Note: the PDK is modified. The flow below ran on ASAP7 with modified .lib files, in which the cells' delays, pin capacitances and power were randomly rescaled. The results are therefore not those of the original ASAP7. The other PDK files (.lef, .gds, wire RC) are unchanged.

## config.mk

```make
export PLATFORM = asap7
export DESIGN_NAME = tail_light_sched
export DESIGN_NICKNAME = d
export VERILOG_FILES = /design/src/rtl/tail_light_sched_pkg.sv /design/src/rtl/tail_light_sched_prescaler.sv /design/src/rtl/tail_light_sched.sv
export SDC_FILE = /design/constraint.sdc
export NUM_CORES = 1
export LEC_CHECK = 0
export ABC_CLOCK_PERIOD_IN_PS = 482
export BC_NLDM_LIB_FILES = /design/modified/asap7sc7p5t_AO_RVT_FF_nldm_211120.lib /design/modified/asap7sc7p5t_INVBUF_RVT_FF_nldm_220122.lib /design/modified/asap7sc7p5t_OA_RVT_FF_nldm_211120.lib /design/modified/asap7sc7p5t_SIMPLE_RVT_FF_nldm_211120.lib /design/modified/asap7sc7p5t_SEQ_RVT_FF_nldm_220123.lib
export BUFFER_PORTS_ARGS = -buffer_cell BUFx2_ASAP7_75t_R
export CAP_MARGIN = 10
export CORE_MARGIN = 1.5
export CORE_UTILIZATION = 30
export CORNER = BC
export DETAILED_ROUTE_END_ITERATION = 10
export GPL_ROUTABILITY_DRIVEN = 0
export PLACE_DENSITY = 0.57
export SYNTH_ARGS = -nofsm -noshare
export SYNTH_HDL_FRONTEND = slang
export SYNTH_HIERARCHICAL = 1
export SYNTH_MINIMUM_KEEP_SIZE = 0
export SYNTH_SLANG_ARGS = --single-unit
```

## constraint.sdc

```tcl
# times in ps, capacitances in fF
create_clock -name clk -period 482 [get_ports clk]
set_input_delay 48.2 -clock clk [delete_from_list [all_inputs] [get_ports clk]]
set_output_delay 48.2 -clock clk [all_outputs]
set_load 1 [all_outputs]
```

## src/rtl/tail_light_sched_pkg.sv

```systemverilog
`default_nettype none
// ============================================================================
//  Module   : tail_light_pkg
//  Purpose  : Shared definitions for the tail-light scheduler: FSM state
//             encodings and the 6-bit lamp patterns (1 = lit, [5:3] left with
//             bit5 outermost, [2:0] right with bit0 outermost).
//  Ports    : none (package)
//  Revision : 1.0  initial release
// ============================================================================
package tail_light_pkg;

   localparam int c_ST_W = 4;
   typedef logic [c_ST_W-1:0] state_t;

   localparam state_t c_ST_IDLE    = 4'd0;
   localparam state_t c_ST_L1      = 4'd1;
   localparam state_t c_ST_L2      = 4'd2;
   localparam state_t c_ST_L3      = 4'd3;
   localparam state_t c_ST_R1      = 4'd4;
   localparam state_t c_ST_R2      = 4'd5;
   localparam state_t c_ST_R3      = 4'd6;
   localparam state_t c_ST_HAZ_ON  = 4'd7;
   localparam state_t c_ST_HAZ_OFF = 4'd8;

   localparam logic [5:0] c_LAMP_DARK = 6'b000_000;
   localparam logic [5:0] c_LAMP_L1   = 6'b001_000;
   localparam logic [5:0] c_LAMP_L2   = 6'b011_000;
   localparam logic [5:0] c_LAMP_L3   = 6'b111_000;
   localparam logic [5:0] c_LAMP_R1   = 6'b000_100;
   localparam logic [5:0] c_LAMP_R2   = 6'b000_110;
   localparam logic [5:0] c_LAMP_R3   = 6'b000_111;
   localparam logic [5:0] c_LAMP_ALL  = 6'b111_111;

   // Brake lights the half of the bank not used by the turn sequence.
   localparam logic [5:0] c_BRAKE_L   = 6'b000_111;
   localparam logic [5:0] c_BRAKE_R   = 6'b111_000;

endpackage : tail_light_pkg
`default_nettype wire

```

## src/rtl/tail_light_sched_prescaler.sv

```systemverilog
`default_nettype none
// ============================================================================
//  Module   : step_prescaler
//  Purpose  : Free-running DIV_W-bit counter producing a one-clk step tick
//             every 2**DIV_W clocks (tick while the counter is all-ones).
//  Ports    : clk  - board clock
//             rst  - synchronous, active-low reset (counter to zero)
//             tick - one-cycle step strobe
//  Revision : 1.0  initial release
// ============================================================================
module step_prescaler #(
   parameter int DIV_W = 23
) (
   input  logic clk,
   input  logic rst,
   output logic tick
);

   logic [DIV_W-1:0] r_cnt;

   always_ff @(posedge clk) begin
      if (!rst) begin
         r_cnt <= '0;
      end else begin
         r_cnt <= r_cnt + 1'b1;
      end
   end

   // First tick lands 2**DIV_W clocks after reset release.
   assign tick = &r_cnt;

endmodule : step_prescaler
`default_nettype wire

```

## src/rtl/tail_light_sched.sv

```systemverilog
`default_nettype none
// ============================================================================
//  Module   : tail_light_sched
//  Purpose  : Tail-light scheduler. Arbitrates left/right turn, hazard and
//             brake requests, runs the outward-chase turn pattern at the
//             prescaled step rate and drives active-low LEDs.
//  Ports    : clk     - board clock
//             rst     - synchronous, active-low reset
//             l_req   - left turn request (level)
//             r_req   - right turn request (level)
//             haz_req - hazard request (level)
//             brake   - brake pedal (level)
//             led     - 6-bit active-low lamp drive, [5:3] left, [2:0] right
//             busy    - high while the sequencer is not idle
//  Revision : 1.0  initial release
// ============================================================================
module tail_light_sched
   import tail_light_pkg::*;
#(
   parameter int DIV_W = 23
) (
   input  logic       clk,
   input  logic       rst,
   input  logic       l_req,
   input  logic       r_req,
   input  logic       haz_req,
   input  logic       brake,
   output logic [5:0] led,
   output logic       busy
);

   logic       w_tick;
   logic       w_hz;
   logic       w_l_rev;
   logic       w_r_rev;
   state_t     r_state;
   state_t     w_next_state;
   logic [5:0] w_lamp;
   logic [5:0] r_led;
   logic       r_busy;

   step_prescaler #(
      .DIV_W (DIV_W)
   ) u_prescaler (
      .clk  (clk),
      .rst  (rst),
      .tick (w_tick)
   );

   // Both turn requests together behave as a hazard request.
   assign w_hz    = haz_req | (l_req & r_req);
   // Opposite-side-only request aborts a running turn sequence.
   assign w_l_rev = r_req & ~l_req;
   assign w_r_rev = l_req & ~r_req;

   // ---------------- state register ----------------
   always_ff @(posedge clk) begin
      if (!rst) begin
         r_state <= c_ST_IDLE;
      end else begin
         r_state <= w_next_state;
      end
   end

   // ---------------- next-state logic ----------------
   always_comb begin
      w_next_state = r_state;
      case (r_state)
         c_ST_IDLE: if (w_tick) begin
            if (w_hz)       w_next_state = c_ST_HAZ_ON;
            else if (l_req) w_next_state = c_ST_L1;
            else if (r_req) w_next_state = c_ST_R1;
         end
         c_ST_L1: if (w_tick) begin
            if (w_hz)         w_next_state = c_ST_HAZ_ON;
            else if (w_l_rev) w_next_state = c_ST_IDLE;
            else              w_next_state = c_ST_L2;
         end
         c_ST_L2: if (w_tick) begin
            if (w_hz)         w_next_state = c_ST_HAZ_ON;
            else if (w_l_rev) w_next_state = c_ST_IDLE;
            else              w_next_state = c_ST_L3;
         end
         c_ST_L3: if (w_tick) w_next_state = c_ST_IDLE;
         c_ST_R1: if (w_tick) begin
            if (w_hz)         w_next_state = c_ST_HAZ_ON;
            else if (w_r_rev) w_next_state = c_ST_IDLE;
            else              w_next_state = c_ST_R2;
         end
         c_ST_R2: if (w_tick) begin
            if (w_hz)         w_next_state = c_ST_HAZ_ON;
            else if (w_r_rev) w_next_state = c_ST_IDLE;
            else              w_next_state = c_ST_R3;
         end
         c_ST_R3: if (w_tick) w_next_state = c_ST_IDLE;
         c_ST_HAZ_ON: if (w_tick) w_next_state = c_ST_HAZ_OFF;
         c_ST_HAZ_OFF: if (w_tick) begin
            if (w_hz) w_next_state = c_ST_HAZ_ON;
            else      w_next_state = c_ST_IDLE;
         end
         // Unused encodings fall back to IDLE immediately, not on a tick.
         default: w_next_state = c_ST_IDLE;
      endcase
   end

   // ---------------- output decode (pattern + brake overlay) ----------------
   always_comb begin
      w_lamp = c_LAMP_DARK;
      case (w_next_state)
         c_ST_IDLE:    w_lamp = brake ? c_LAMP_ALL : c_LAMP_DARK;
         c_ST_L1:      w_lamp = c_LAMP_L1 | (brake ? c_BRAKE_L : c_LAMP_DARK);
         c_ST_L2:      w_lamp = c_LAMP_L2 | (brake ? c_BRAKE_L : c_LAMP_DARK);
         c_ST_L3:      w_lamp = c_LAMP_L3 | (brake ? c_BRAKE_L : c_LAMP_DARK);
         c_ST_R1:      w_lamp = c_LAMP_R1 | (brake ? c_BRAKE_R : c_LAMP_DARK);
         c_ST_R2:      w_lamp = c_LAMP_R2 | (brake ? c_BRAKE_R : c_LAMP_DARK);
         c_ST_R3:      w_lamp = c_LAMP_R3 | (brake ? c_BRAKE_R : c_LAMP_DARK);
         c_ST_HAZ_ON:  w_lamp = c_LAMP_ALL;
         c_ST_HAZ_OFF: w_lamp = c_LAMP_DARK;
         default:      w_lamp = c_LAMP_DARK;
      endcase
   end

   // LED drive is registered from the next state so a state change shows
   // one clk after its tick edge and brake changes show one clk after sampling.
   always_ff @(posedge clk) begin
      if (!rst) begin
         r_led  <= 6'b111_111;
         r_busy <= 1'b0;
      end else begin
         r_led  <= ~w_lamp;
         r_busy <= (w_next_state != c_ST_IDLE);
      end
   end

   assign led  = r_led;
   assign busy = r_busy;

endmodule : tail_light_sched
`default_nettype wire

```

## asap7_excerpts/config.mk

```make
# From asap7/config.mk (excerpt)
# The design's config.mk overrides what is set with ?=.
export DONT_USE_CELLS          = *x1p*_ASAP7* *xp*_ASAP7*
export DONT_USE_CELLS          += SDF* ICG*
export PLACE_DENSITY ?= 0.60
export MIN_ROUTING_LAYER       ?= M2
export MIN_CLK_ROUTING_LAYER   ?= M4
export MAX_ROUTING_LAYER       ?= M7
```

## asap7_excerpts/tech.lef

```lef
# From asap7/lef/asap7_tech_1x_201209.lef (excerpt)
LAYER M1
  TYPE ROUTING ;
  DIRECTION VERTICAL ;
  PITCH 0.036 ;
  WIDTH 0.018 ;
END M1
LAYER M2
  TYPE ROUTING ;
  DIRECTION HORIZONTAL ;
  WIDTH 0.018 ;
  PITCH 0.045 0.036 ;
END M2
LAYER M3
  TYPE ROUTING ;
  DIRECTION VERTICAL ;
  PITCH 0.036 ;
  WIDTH 0.018 ;
END M3
LAYER M4
  TYPE ROUTING ;
  DIRECTION HORIZONTAL ;
  PITCH 0.048 ;
  WIDTH 0.024 ;
END M4
LAYER M5
  TYPE ROUTING ;
  DIRECTION VERTICAL ;
  PITCH 0.048 ;
  WIDTH 0.024 ;
END M5
LAYER M6
  TYPE ROUTING ;
  DIRECTION HORIZONTAL ;
  PITCH 0.064 ;
  WIDTH 0.032 ;
END M6
LAYER M7
  TYPE ROUTING ;
  DIRECTION VERTICAL ;
  PITCH 0.064 ;
  WIDTH 0.032 ;
  TYPE ROUTING ;
  DIRECTION VERTICAL ;
END M7
# From asap7/lef/asap7sc7p5t_28_R_1x_220121a.lef (excerpt)
SITE asap7sc7p5t
  CLASS CORE ;
  SIZE 0.054 BY 0.270 ;
END asap7sc7p5t
```

## asap7_excerpts/setRC.tcl

```tcl
# From asap7/setRC.tcl (excerpt)
# Resistance in kohm and capacitance in fF, per um of wire. Final timing uses extracted values instead.
set_layer_rc -layer M2 -resistance 4.62311E-02 -capacitance 1.84542E-01
set_layer_rc -layer M3 -resistance 3.63251E-02 -capacitance 1.53955E-01
set_layer_rc -layer M4 -resistance 2.03083E-02 -capacitance 1.89434E-01
set_layer_rc -layer M5 -resistance 1.93005E-02 -capacitance 1.71593E-01
set_layer_rc -layer M6 -resistance 1.18619E-02 -capacitance 1.76146E-01
set_layer_rc -layer M7 -resistance 1.25311E-02 -capacitance 1.47030E-01
set_wire_rc -signal -resistance 3.23151E-02 -capacitance 1.73323E-01
set_wire_rc -clock -resistance 5.13971E-02 -capacitance 1.44549E-01
```

## asap7_excerpts/modified/cells.lib

```liberty
/* Modified .lib (not the original ASAP7 values) */
/* Excerpt of the modified library that the flow read. Cells: for some kinds of gate, the type with
   the most total area after synthesis of the first run. Some cells of the worst setup path after
   synthesis of the first run are included. Delay tables are given for some arcs of that path, cut
   to the rows and columns near its slews and loads. Where several tables fit an arc's edges, the
   slowest sets its delay; tables that set no delay on this path are left out. The other tables are
   samples, cut to their first index points. All files have the units and conditions of the first.
   Other cells, attributes and tables are omitted. */
/* /design/modified/asap7sc7p5t_AO_RVT_FF_nldm_211120.lib (modified) */
library (asap7sc7p5t_AO_RVT_FF_nldm_211120) {
  delay_model : table_lookup;
  capacitive_load_unit (1,ff);
  leakage_power_unit : "1pW";
  time_unit : "1ps";
  voltage_unit : "1V";
  input_threshold_pct_fall : 50;
  input_threshold_pct_rise : 50;
  nom_voltage : 0.77;
  output_threshold_pct_fall : 50;
  output_threshold_pct_rise : 50;
  slew_lower_threshold_pct_fall : 10;
  slew_lower_threshold_pct_rise : 10;
  slew_upper_threshold_pct_fall : 90;
  slew_upper_threshold_pct_rise : 90;
  lu_table_template (delay_template_7x7_x1) {
    variable_1 : input_net_transition;
    variable_2 : total_output_net_capacitance;
  }
  cell (AO31x2_ASAP7_75t_R) {
    area : 0.23328;
    leakage_power () {
      value : 211.182;
    }
    pin (Y) {
      direction : output;
      function : "(A1 * A2 * A3) + (B)";
      timing () {
        related_pin : "A1";
        timing_sense : positive_unate;
        timing_type : combinational;
        cell_rise (delay_template_7x7_x1) {
          index_1 ("5, 10");
          index_2 ("1.44, 2.88");
          values ( \
            "12.2916, 14.3338", \
            "13.4091, 15.4518" \
          );
        }
      }
    }
    pin (A1) {
      direction : input;
      capacitance : 1.29844;
    }
    pin (A2) {
      direction : input;
      capacitance : 1.21555;
    }
    pin (A3) {
      direction : input;
      capacitance : 1.20498;
    }
    pin (B) {
      direction : input;
      capacitance : 1.04577;
    }
  }
}
/* /design/modified/asap7sc7p5t_INVBUF_RVT_FF_nldm_220122.lib (modified) */
library (asap7sc7p5t_INVBUF_RVT_FF_nldm_211120) {
  lu_table_template (delay_template_7x7_x1) {
    variable_1 : input_net_transition;
    variable_2 : total_output_net_capacitance;
  }
  cell (BUFx6f_ASAP7_75t_R) {
    area : 0.1458;
    leakage_power () {
      value : 247.883;
    }
    pin (Y) {
      direction : output;
      function : "A";
      timing () {
        related_pin : "A";
        timing_sense : positive_unate;
        timing_type : combinational;
        cell_rise (delay_template_7x7_x1) {
          index_1 ("5, 10");
          index_2 ("2.88, 5.76");
          values ( \
            "10.2852, 11.848", \
            "11.7348, 13.2897" \
          );
        }
      }
    }
    pin (A) {
      direction : input;
      capacitance : 1.73311;
    }
  }
  cell (INVx1_ASAP7_75t_R) {
    area : 0.04374;
    leakage_power () {
      value : 40.1179;
    }
    pin (Y) {
      direction : output;
      function : "!A";
      timing () {
        related_pin : "A";
        timing_sense : negative_unate;
        timing_type : combinational;
        cell_fall (delay_template_7x7_x1) {
          index_1 ("20, 40");
          index_2 ("0.72, 1.44");
          values ( \
            "11.1621, 15.2403", \
            "14.0265, 19.5251" \
          );
        }
      }
    }
    pin (A) {
      direction : input;
      capacitance : 0.779436;
    }
  }
}
/* /design/modified/asap7sc7p5t_OA_RVT_FF_nldm_211120.lib (modified) */
library (asap7sc7p5t_OA_RVT_FF_nldm_211120) {
  lu_table_template (delay_template_7x7_x1) {
    variable_1 : input_net_transition;
    variable_2 : total_output_net_capacitance;
  }
  power_lut_template (power_template_7x7_x1) {
    variable_1 : input_transition_time;
    variable_2 : total_output_net_capacitance;
  }
  cell (OA211x2_ASAP7_75t_R) {
    area : 0.11664;
    pin (Y) {
      direction : output;
      function : "(A1 * B * C) + (A2 * B * C)";
      timing () {
        related_pin : "B";
        timing_sense : positive_unate;
        timing_type : combinational;
        when : "(A1 * !A2 * C)";
        cell_rise (delay_template_7x7_x1) {
          index_1 ("10, 20");
          index_2 ("1.44, 2.88");
          values ( \
            "17.2239, 19.5796", \
            "18.9746, 21.3307" \
          );
        }
      }
    }
    pin (A1) {
      direction : input;
      capacitance : 0.687281;
    }
    pin (A2) {
      direction : input;
      capacitance : 0.724432;
    }
    pin (B) {
      direction : input;
      capacitance : 0.555012;
    }
    pin (C) {
      direction : input;
      capacitance : 0.568021;
    }
  }
  cell (OA21x2_ASAP7_75t_R) {
    area : 0.10206;
    leakage_power () {
      value : 107.738;
    }
    pin (Y) {
      direction : output;
      function : "(A1 * B) + (A2 * B)";
      internal_power () {
        related_pin : "B";
        when : "(!A1 * A2)";
        rise_power (power_template_7x7_x1) {
          index_1 ("5, 10");
          index_2 ("1.44, 2.88, 5.76");
          values ( \
            "0.336072, 0.351625, 0.368956", \
            "0.32694, 0.34146, 0.359713" \
          );
        }
      }
    }
    pin (A1) {
      direction : input;
      capacitance : 0.785313;
    }
    pin (A2) {
      direction : input;
      capacitance : 0.823582;
    }
    pin (B) {
      direction : input;
      capacitance : 0.808128;
    }
  }
}
/* /design/modified/asap7sc7p5t_SIMPLE_RVT_FF_nldm_211120.lib (modified) */
library (asap7sc7p5t_SIMPLE_RVT_FF_nldm_250407) {
  lu_table_template (delay_template_7x7) {
    variable_1 : input_net_transition;
    variable_2 : total_output_net_capacitance;
  }
  power_lut_template (power_template_7x7) {
    variable_1 : input_transition_time;
    variable_2 : total_output_net_capacitance;
  }
  cell (AND2x2_ASAP7_75t_R) {
    area : 0.08748;
    cell_leakage_power : 132.515;
    leakage_power () {
      value : 132.515;
    }
    pin (Y) {
      direction : output;
      function : "(A * B)";
      timing () {
        related_pin : "A";
        timing_sense : positive_unate;
        timing_type : combinational;
        cell_rise (delay_template_7x7) {
          index_1 ("5, 10");
          index_2 ("1.44, 2.88");
          values ( \
            "14.0734, 16.4832", \
            "15.0128, 17.4203" \
          );
        }
      }
      internal_power () {
        related_pin : "B";
        rise_power (power_template_7x7) {
          index_1 ("5, 10");
          index_2 ("1.44, 2.88");
          values ( \
            "0.825788, 0.853364", \
            "0.813301, 0.837405" \
          );
        }
      }
    }
    pin (A) {
      direction : input;
      capacitance : 0.797393;
    }
    pin (B) {
      direction : input;
      capacitance : 0.813586;
    }
  }
  cell (NAND2x1_ASAP7_75t_R) {
    area : 0.08748;
    cell_leakage_power : 94.1994;
    leakage_power () {
      value : 94.1994;
    }
    pin (Y) {
      direction : output;
      function : "(!A) + (!B)";
    }
    pin (A) {
      direction : input;
      capacitance : 1.46741;
    }
    pin (B) {
      direction : input;
      capacitance : 1.46955;
    }
  }
  cell (NAND3x2_ASAP7_75t_R) {
    area : 0.2916;
    pin (Y) {
      direction : output;
      function : "(!A) + (!B) + (!C)";
      timing () {
        related_pin : "B";
        timing_sense : negative_unate;
        timing_type : combinational;
        cell_rise (delay_template_7x7) {
          index_1 ("20, 40");
          index_2 ("2.88, 5.76, 11.52");
          values ( \
            "15.9521, 19.9265, 27.5935", \
            "21.0667, 26.0237, 34.306" \
          );
        }
      }
    }
    pin (A) {
      direction : input;
      capacitance : 3.9319;
    }
    pin (B) {
      direction : input;
      capacitance : 3.83648;
    }
    pin (C) {
      direction : input;
      capacitance : 3.55953;
    }
  }
  cell (NOR2x1_ASAP7_75t_R) {
    area : 0.08748;
    cell_leakage_power : 43.5793;
    leakage_power () {
      value : 43.5793;
    }
    pin (Y) {
      direction : output;
      function : "(!A * !B)";
    }
    pin (A) {
      direction : input;
      capacitance : 1.03497;
    }
    pin (B) {
      direction : input;
      capacitance : 1.04898;
    }
  }
  cell (NOR3x2_ASAP7_75t_R) {
    area : 0.2916;
    pin (Y) {
      direction : output;
      function : "(!A * !B * !C)";
      timing () {
        related_pin : "C";
        timing_sense : negative_unate;
        timing_type : combinational;
        cell_fall (delay_template_7x7) {
          index_1 ("20, 40");
          index_2 ("5.76, 11.52");
          values ( \
            "25.9345, 35.1693", \
            "33.4402, 43.5402" \
          );
        }
      }
    }
    pin (A) {
      direction : input;
      capacitance : 2.75545;
    }
    pin (B) {
      direction : input;
      capacitance : 2.69367;
    }
    pin (C) {
      direction : input;
      capacitance : 2.50029;
    }
  }
  cell (OR3x1_ASAP7_75t_R) {
    area : 0.08748;
    cell_leakage_power : 58.2454;
    leakage_power () {
      value : 58.2454;
    }
    pin (Y) {
      direction : output;
      function : "(A) + (B) + (C)";
    }
    pin (A) {
      direction : input;
      capacitance : 0.647158;
    }
    pin (B) {
      direction : input;
      capacitance : 0.607055;
    }
    pin (C) {
      direction : input;
      capacitance : 0.639805;
    }
  }
  cell (OR5x1_ASAP7_75t_R) {
    area : 0.11664;
    pin (Y) {
      direction : output;
      function : "(A) + (B) + (C) + (D) + (E)";
      timing () {
        related_pin : "E";
        timing_sense : positive_unate;
        timing_type : combinational;
        cell_fall (delay_template_7x7) {
          index_1 ("20, 40");
          index_2 ("2.88, 5.76");
          values ( \
            "54.7603, 65.7866", \
            "57.8774, 68.9449" \
          );
        }
      }
    }
    pin (A) {
      direction : input;
      capacitance : 0.561667;
    }
    pin (B) {
      direction : input;
      capacitance : 0.517253;
    }
    pin (C) {
      direction : input;
      capacitance : 0.515269;
    }
    pin (D) {
      direction : input;
      capacitance : 0.515671;
    }
    pin (E) {
      direction : input;
      capacitance : 0.556033;
    }
  }
  cell (XOR2x2_ASAP7_75t_R) {
    area : 0.16038;
    cell_leakage_power : 178.224;
    leakage_power () {
      value : 178.224;
    }
    pin (Y) {
      direction : output;
      function : "(A * !B) + (!A * B)";
      timing () {
        related_pin : "A";
        timing_sense : non_unate;
        timing_type : combinational;
        cell_rise (delay_template_7x7) {
          index_1 ("5, 10, 20");
          index_2 ("1.44, 2.88, 5.76");
          values ( \
            "26.0527, 28.9684, 33.9319", \
            "27.7076, 30.628, 35.5905", \
            "30.5857, 33.5086, 38.4742" \
          );
        }
      }
    }
    pin (A) {
      direction : input;
      capacitance : 1.28462;
    }
    pin (B) {
      direction : input;
      capacitance : 1.39544;
    }
  }
}
/* /design/modified/asap7sc7p5t_SEQ_RVT_FF_nldm_220123.lib (modified) */
library (asap7sc7p5t_SEQ_RVT_FF_nldm_220123) {
  lu_table_template (delay_template_7x7) {
    variable_1 : input_net_transition;
    variable_2 : total_output_net_capacitance;
  }
  power_lut_template (passive_power_template_7x1) {
    variable_1 : input_transition_time;
  }
  cell (DFFHQNx1_ASAP7_75t_R) {
    area : 0.2916;
    leakage_power () {
      value : 165.768;
    }
    pin (QN) {
      direction : output;
      function : "IQN";
      timing () {
        related_pin : "CLK";
        timing_sense : non_unate;
        timing_type : rising_edge;
        cell_fall (delay_template_7x7) {
          index_1 ("5, 10");
          index_2 ("1.44, 2.88, 5.76");
          values ( \
            "39.7258, 46.1377, 55.9723", \
            "41.422, 47.8355, 57.6689" \
          );
        }
      }
    }
    pin (CLK) {
      direction : input;
      capacitance : 0.51679;
      internal_power () {
        when : "(!D * !QN)";
        fall_power (passive_power_template_7x1) {
          index_1 ("5, 10, 20");
          values ( \
            "0.927021, 0.919538, 0.912879" \
          );
        }
      }
    }
    pin (D) {
      direction : input;
      capacitance : 0.615136;
    }
    ff (IQN,IQNN) {
      clocked_on : "CLK";
      next_state : "!D";
    }
  }
}
```

Results with the modified .lib:
* The excerpt's cells in the synthesized netlist of the first run
** Instances and area
- DFFHQNx1 :: count 34, area 9.914 um2
- AND2x2 :: count 14, area 1.225 um2
- OA21x2 :: count 10, area 1.021 um2
- OR3x1 :: count 11, area 0.962 um2
- OA211x2 :: count 7, area 0.816 um2
- XOR2x2 :: count 5, area 0.802 um2
- INVx1 :: count 18, area 0.787 um2
- BUFx6f :: count 5, area 0.729 um2
- NOR2x1 :: count 7, area 0.612 um2
- NOR3x2 :: count 2, area 0.583 um2
- AO31x2 :: count 2, area 0.467 um2
- NAND2x1 :: count 5, area 0.437 um2
- NAND3x2 :: count 1, area 0.292 um2
- OR5x1 :: count 1, area 0.117 um2
- other types (25) :: count 78, area 8.194 um2
- total :: count 200, area 26.958 um2

* Cell delays on the worst setup path before layout of the first run
OpenSTA, ideal clock, no wires.
** Launch
- Path kind :: register -> register
- Launch clock arrival :: 0.0 ps
** Arc by arc
- DFFHQNx1 :: timing arc CLK -> QN, edges rise -> fall, input transition 0.0 ps, output load 4.35 fF, cell delay 49.5 ps, arrival at the output 49.5 ps
- OR5x1 :: timing arc E -> Y, edges fall -> fall, input transition 35.1 ps, output load 2.89 fF, cell delay 57.1 ps, arrival at the output 106.6 ps
- OR4x1 :: timing arc D -> Y, edges fall -> fall, input transition 29.6 ps, output load 1.69 fF, cell delay 42.4 ps, arrival at the output 149.0 ps
- OR3x1 :: timing arc C -> Y, edges fall -> fall, input transition 20.1 ps, output load 2.54 fF, cell delay 36.6 ps, arrival at the output 185.6 ps
- NOR2x1 :: timing arc B -> Y, edges fall -> rise, input transition 22.6 ps, output load 3.02 fF, cell delay 22.7 ps, arrival at the output 208.3 ps
- INVx1 :: timing arc A -> Y, edges rise -> fall, input transition 31.1 ps, output load 1.20 fF, cell delay 16.0 ps, arrival at the output 224.4 ps
- OR5x2 :: timing arc E -> Y, edges fall -> fall, input transition 19.6 ps, output load 5.14 fF, cell delay 63.8 ps, arrival at the output 288.2 ps
- NAND3x2 :: timing arc B -> Y, edges fall -> rise, input transition 31.5 ps, output load 3.68 fF, cell delay 20.1 ps, arrival at the output 308.3 ps
- NOR3x2 :: timing arc C -> Y, edges rise -> fall, input transition 24.8 ps, output load 8.59 fF, cell delay 32.4 ps, arrival at the output 340.7 ps
- NAND3x1 :: timing arc B -> Y, edges fall -> rise, input transition 42.8 ps, output load 0.56 fF, cell delay 17.8 ps, arrival at the output 358.4 ps
- OA211x2 :: timing arc B -> Y, edges rise -> rise, input transition 17.5 ps, output load 0.62 fF, cell delay 17.2 ps, arrival at the output 375.6 ps
** End of the path
- Arrival :: 375.6 ps
- Required time :: 465.3 ps
- Slack :: 89.7 ps

Results with the modified .lib:
==> results.md, run 1 <==
Floorplanning:
- The die is 12.5 um tall.
- The core footprint is 86.8 um2.
- The floorplan row count is 34.
- The die covers 156 um2.
- The count of boundary I/O pins is 13.
- The initial core utilization is 0.311.
- The die span in x is 12.5 um.

Cells and area:
- For this run, the post-layout net count is 217.
- The finished cells cover 29.4 um2.
- At the end of the flow the core is filled with cells to 0.339.
- The layout cell share with drive strength beyond 1 is 0.406.
- Fill cells in the final layout number 412.
- The repair_antennas step left the layout with diodes totalling 0.
- The most common cell after layout, fill and taps aside is DFFHQNx1.
- The growth of design area from synthesis to finish is 9.09%.
- The top cell types in the final layout, fill and taps aside, are DFFHQNx1 (34), INVx1 (18), BUFx2 (17).
- The multi-input logic area is 14.7 um2.
- The area taken by flip-flops and latches is 9.91 um2.

Yosys:
- The post-synthesis instance area is between 20 and 30 um2.
- The number of instances in the synthesized netlist is 200.
- The Yosys step of the flow raised 33 warnings.
- The synthesized design contains 34 register bits.
- The mean area per synthesized cell is approximately 0.13 um2.
- The portion of the post-synthesis area used by sequential elements is 0.368.
- The most instantiated flip-flop cell in the synthesis netlist is DFFHQNx1.
- In the synthesized netlist the async set-or-reset flop fraction comes to 0.
- Synthesis produced a netlist with a net count of 206.
- The synthesized netlist contains 39 unique library cells.

Global route:
- Across every metal layer, demand over resource in global routing totals 0.0335.
- The first global-routing pass estimated 682 um of wire.
- The aggregate global routing overflow is 0.
- The via count of the first global-routing pass is 1580.
- Entering global routing, the biggest net connects 29 pins.

Place:
- Before CTS, the worst setup slack after placement is 58.6 ps.
- Port buffering added 12 buffers.
- Summing all placed instances gives a cell area of 28.9 um2.
- The detailed-placement wirelength estimate is 297 um.

Clocking:
- The clock tree root driver cell is BUFx2.
- Clock-pin slew was measured on the worst setup and hold paths at 23 ps.
- In this run the deepest clock path goes through 2 buffers.
- The number of buffers inserted during clock tree synthesis is 5.
- The clock reaches the later pin of the worst-skew pair after 36 ps.
- In this run, post-CTS hold repair placed 0 buffers.
- The number of gates resized after CTS is 0.
- The count of buffers added by post-CTS timing repair for setup is 0.
- The H-tree was split into 2 levels.
- The TritonCTS clock tree is built.
- The number of sinks handled by clock tree synthesis is 34.

Detailed routing:
- The average wire length per cell after detail routing is 1.45 um.
- The final routed wirelength across all metal layers is 405 um.
- The number of nets still failing antenna checks after routing is 0.
- The DRC violations left is 0.
- Across all layers, the routed design uses 1693 vias.
- The iteration count of the initial detailed-routing pass is 3.
- The number of design-rule violations left by the first detailed-router iteration is 38.
- In the routed layout, each cell is associated on average with a via count of 6.05.

Power and ir drop:
- The maximum vdd ir drop is 1.74 mV.
- Summing internal, switching and leakage power gives 0.000222 W.
- For this design the ratio of total power to cell area is 7560 mW/mm2.
- The reported leakage power is about 20 nW.

Worst setup path:
- The worst endpoint required time is around 520 ps.
- In this run the worst path has a maximum fanout of 12.
- The element type at the critical path end is a register.
- For the worst setup path, the data arrival time is 462 ps.
- The classification of the worst setup path is register to register.
- The launching element type of the critical path is a register.

Timing:
- The number of max-slew violations in the final report is 0.
- Setup violations remaining at the end of the flow were counted as 0.
- Timing would allow up to 2350 MHz.
- At the pin with the least slew margin, the transition time is 106 ps.
- Measured against its own limit, the worst slew margin works out to 0.668.
- Counting I/O delays and the setup requirement, the final critical path takes approximately 420 ps.
- The clock skew after layout is between 3 and 4 ps.
- The final clock period utilization by the worst path is 0.881.
- The setup TNS is 0 ps.
- Setup slack closes at about 57 ps.
- The final hold violation count came to 0.
- Setup repair after global routing left no endpoint under its margin.

Run:
- Max-cap violations in this run came to 0.

Min path:
- The worst min-delay path category is input pin to register.

Status:
- The run finished with clean final reports.
-- critical path, cell delays in order (launching register included) --
cell	delay, ps
DFFHQNx1	59
OR4x2	54
OR3x2	56
OR3x1	45
NOR2x1	18
INVx1	16
OR3x1	35
AO32x1	18
OR3x2	53
OR3x1	40
OA211x2	24
-- layer usage --
layer / wire [um] / track usage
M7: 0 / 0
M6: 0 / 0
M5: 11 / 0.0121
M4: 23 / 0.0102
M3: 179 / 0.0598
M2: 190 / 0.0818
-- registers in the layout (all words and copies together), names as in the netlist --
register           flops
busy                   1
led                    6
r_state                4
u_prescaler/r_cnt     23
-- final cells by class --
| class | count | area share |
|---|---|---|
| clock buffers | 5 | 0.0124 |
| clock inverters | 3 | 0.00645 |
| inverters | 23 | 0.0402 |
| multi-input cells | 133 | 0.501 |
| flip-flops and latches | 34 | 0.337 |
| well taps | 68 | 0.0674 |
| repair buffers | 14 | 0.0357 |
-- cell usage after synthesis (3+ instances only) --
cell type  instances  share of area
DFFHQNx1          34           0.37
INVx1             18          0.029
AND2x2            14          0.045
AND3x1            13          0.042
OR3x1             11          0.036
OA21x2            10          0.038
OR4x1              9          0.034
OAI21x1            8          0.035
NOR2x1             7          0.023
OA211x2            7          0.030
AO21x1             5          0.016
BUFx6f             5          0.027
NAND2x1            5          0.016
OR2x2              5          0.016
XOR2x2             5          0.030
AND5x1             3          0.013
BUFx3              3         0.0097
OR3x2              3          0.011
-- cells by family after synthesis --
| family | count (synthesis) | synth area share |
|---|---|---|
| buf+inv | 33 | 0.0860 |
| simple gates | 86 | 0.330 |
| xor+xnor | 5 | 0.0297 |
| flops | 34 | 0.368 |
| compound gates | 42 | 0.187 |
-- stage by stage --
stage | hold WS (ps) | std cells
floorplan | 40.2 | 200
global placement | 42.6 | 272
detailed placement | 42.6 | 272
CTS | 19.3 | 280
global route | 19.8 | 280
finish | 20.6 | 280
-- final timing paths --
path | from | end | slack, ps | depth (start not counted)
max | u_prescaler/r_cnt[4] | led[5] | 57 | 10
min | brake | led[0] | 21 | 2
max reg2reg | u_prescaler/r_cnt[4] | led[5] | 57 | 10
min reg2reg | u_prescaler/r_cnt[15] | u_prescaler/r_cnt[15] | 43 | 1
-- power by group --
group          internal, W  switching (W)   total, W  leakage, nW
sequential        0.000136     0.00000155   0.000138         5.98
combinational   0.00000945     0.00000707  0.0000165         14.1
clock            0.0000294      0.0000389  0.0000683        0.347
total             0.000175      0.0000475   0.000222         20.5
No activity file was read; power rests on OpenSTA's default activity.
==> inputs of run 2 (changes only) <==
Settings changed: ABC_CLOCK_PERIOD_IN_PS 482 to 480, CORE_UTILIZATION 30 to 55, PLACE_DENSITY 0.57 to 0.85.
Clock period 482 ps to 480 ps, I/O delays scaled along.
Results with the modified .lib:
==> run 2 against run 1 <==
Die area decreased by 36%. Flip-flop and latch count unchanged. Maximum frequency decreased by 0.46%. Global-route usage increased by 1.7 points. Via count increased by 3.0%. Highest routed layer unchanged. Sequential power about the same. Non-clock buffer count unchanged. Clock skew decreased by 0.21 ps. Largest power group unchanged. Register-to-register slack got worse by 4 ps. Wire length decreased by 5.7%.
==> results.md, run 2 (same netlist as run 1, synthesis figures left out) <==
Floorplanning:
- The die span in x is 10.0 um.
- For this design the top-level I/O count stands at 13.
- The initial utilization of the core area, before any placement, comes to 0.573.
- The floorplan step defined a die boundary enclosing 100 um2.
- The floorplan step set the die height to around 10 um.
- The core footprint is 47.0 um2.
- The floorplan row count is 25.

Run:
- The max-cap check violation count is 0.

Power and ir drop:
- The share of total power dissipated in sequential elements is 0.594.
- The share of power burned in combinational logic is 0.071.
- The maximum vdd ir drop is between 1.5 and 2 mV.
- The reported leakage power is 20.5 nW.
- The switching power of the nets is 0.0000455 W.
- The switching part of the total power is 0.196.
- The total power consumption of the routed design is 0.000233 W.
- The share of total power in the clock network is 0.335.
- The internal portion of total power is 0.000187 W.
- In this run the power density over the cells is just over 8000 mW/mm2.

Worst setup path:
- STA puts the critical path data required time at 517 ps.
- Counting cells, the worst reg-to-reg path comes to 12.
- The element type at the critical path end is a register.
- Across all register-to-register paths, the minimum setup slack is 53 ps.
- For the worst setup path, the data arrival time is 464 ps.
- The worst register-to-register path ends at led[5].
- In this run the worst path has a maximum fanout of 12.
- The worst setup path is launched from a register.
- The source of the worst register-to-register timing path is u_prescaler/r_cnt[0].
- By startpoint and endpoint, the worst setup path is classified as register to register.

Detailed routing:
- In the routed layout, each cell is associated on average with a via count of 6.65.
- For this block, the routed nets add up to 382 um of wire.
- The routed layout has around 1700 vias.
- For this run, the detailed router's first-pass iteration total came to 2.
- The detailed router finished its first iteration with 32 violations.
- The count of nets left with antenna violations once routing finished came out at 0.
- Dividing the detail-routed wire length by the instance count gives around 1.5 um.
- The DRC violations left is 0.

Timing:
- Setup repair after global routing left no endpoint under its margin.
- Final hold analysis gives a worst-case slack of 21.0 ps.
- The smallest clock period supported by the final layout is computed as 427 ps.
- The count of endpoints failing setup in the final report is 0.
- The final hold violation count is 0.
- Dividing the final minimum period by the clock period gives 0.889.
- Static timing analysis puts the maximum clock frequency at 2340 MHz.
- The setup TNS is 0 ps.
- The number of max-slew violations in the final report is 0.
- The clock arrives with roughly 2.8 ps of skew.
- Measured against its own limit, the worst slew margin works out to 0.691.
- The worst-margin pin slew is between 90 and 100 ps.

Global route:
- Entering global routing, the biggest net connects 29 pins.
- The via count of the first global-routing pass is 1622.
- Summed over all layers, the global routing overflow is 0.
- The wire length of the first global-routing pass is between 600 and 700 um.
- The total global routing track utilization is 0.0507.

Clocking:
- The number of gates resized after CTS is 0.
- TritonCTS built the clock tree.
- Once the clock tree was built, the setup fixing pass inserted 0 buffers.
- The clock tree root driver cell is BUFx2.
- The number of sinks handled by clock tree synthesis is 34.
- The number of buffers inserted for hold repair after clock tree synthesis is 0.
- Clock latency on the worst-skew pair, taken at its later pin, is 36 ps.
- No sink is reached through more buffers than the 2 on the longest clock path.
- The clock-pin slew on the worst setup and hold paths is 23 ps.
- The H-tree was split into 2 levels.
- Clock tree synthesis inserted a total of 5 buffers.

Min path:
- In this run the most critical hold path is launched from brake.
- The capture endpoint of the worst hold path is led[0].
- Along the worst hold path, the cell count comes to 2.
- In this run the worst hold path is classified as input pin to register.

Cells and area:
- Of the cells placed in the final design, the portion with a size suffix greater than 1 is 0.406.
- Relative to the synthesized area, the layout overhead comes to 7.36%.
- The register with the most flip-flops in the layout has 23 of them.
- The register ranked first by flip-flop count is u_prescaler/r_cnt.
- The post-layout net count is 217.
- The most common cell after layout, fill and taps aside is DFFHQNx1.
- Summing all non-filler instances in the final layout gives an area of just under 30 um2.
- Leaving out fill and tap cells, the most frequent cells in the layout are DFFHQNx1 (34), INVx1 (18), BUFx2 (18).
- The number of fillers in the final layout is 231.
- The antenna diode count is 0.

Place:
- The placed instances occupy a cell area of 28.3 um2.
- The detailed-placement wirelength estimate is 289 um.
- The number of buffers inserted by port buffering is 12.

Status:
- The flow ran to the end, and the final reports show no timing, DRC or antenna violations.
run 2: cell types whose count changed in the layout (fill, tap and decap cells not counted):
| cell | previous run | this run |
|---|---|---|
| BUFx2 | 17 | 18 |
| BUFx5 | 0 | 1 |
| INVx2 | 4 | 3 |
| INVx3 | 1 | 0 |
run 2: stage by stage:
stage	cells	util	setup slack (ps)
detailed placement	254	0.602	53.5
global placement	254	0.602	57.4
finish	262	0.616	53.2
floorplan	200	-	87.7
CTS	262	0.616	55.6
global route	262	0.616	42.7
run 2: metal layers:
layer	GRT usage	up-vias	wire length [um]
M2	0.109	942	160
M6	0	0	0
M3	0.0999	66	189
M5	0.0144	0	8
M1	-	724	-
M7	0	-	0
M4	0.0216	11	23
run 2: critical path, stage by stage, from the launching register on:
cell and delay (ps):
DFFHQNx1 59, OR4x1 41, BUFx3 20, OR3x2 53
OR3x1 46, NOR2x1 18, BUFx3 22, AND2x2 18
AOI21x1 7, AO32x1 19, OR3x2 53, OR3x1 40
OA211x2 24
run 2: how the worst max path moves through the flow:
stage	slack, ps	depth (start not counted)	startpoint	to
after floorplan	88	10	u_prescaler/r_cnt[13]	led[5]
after global placement	57	11	u_prescaler/r_cnt[0]	led[5]
after detailed placement	53	11	u_prescaler/r_cnt[0]	led[5]
after CTS	56	12	u_prescaler/r_cnt[0]	led[5]
after global routing	43	12	u_prescaler/r_cnt[0]	led[5]
final	53	12	u_prescaler/r_cnt[0]	led[5]
run 2: power groups by stage:
stage / clock (W) / sequential [W] / combinational [W]
finish: 0.0000781 / 0.000138 / 0.0000166
global route: 0.0000816 / 0.000138 / 0.0000172
CTS: 0.0000786 / 0.000138 / 0.0000167
detailed placement: 0 / 0.000144 / 0.0000167
global placement: 0 / 0.000144 / 0.0000166
floorplan: 0 / 0.000144 / 0.0000134
run 2: area by class of cell:
class | instances | area [um2] | area share
inverter | 23 | 1.18 | 0.0408
tap | 50 | 1.46 | 0.0504
multi-input combinational | 133 | 14.7 | 0.509
sequential | 34 | 9.91 | 0.343
timing repair buffer | 14 | 1.05 | 0.0363
clock buffer | 7 | 0.554 | 0.0191
clock inverter | 1 | 0.0583 | 0.00202
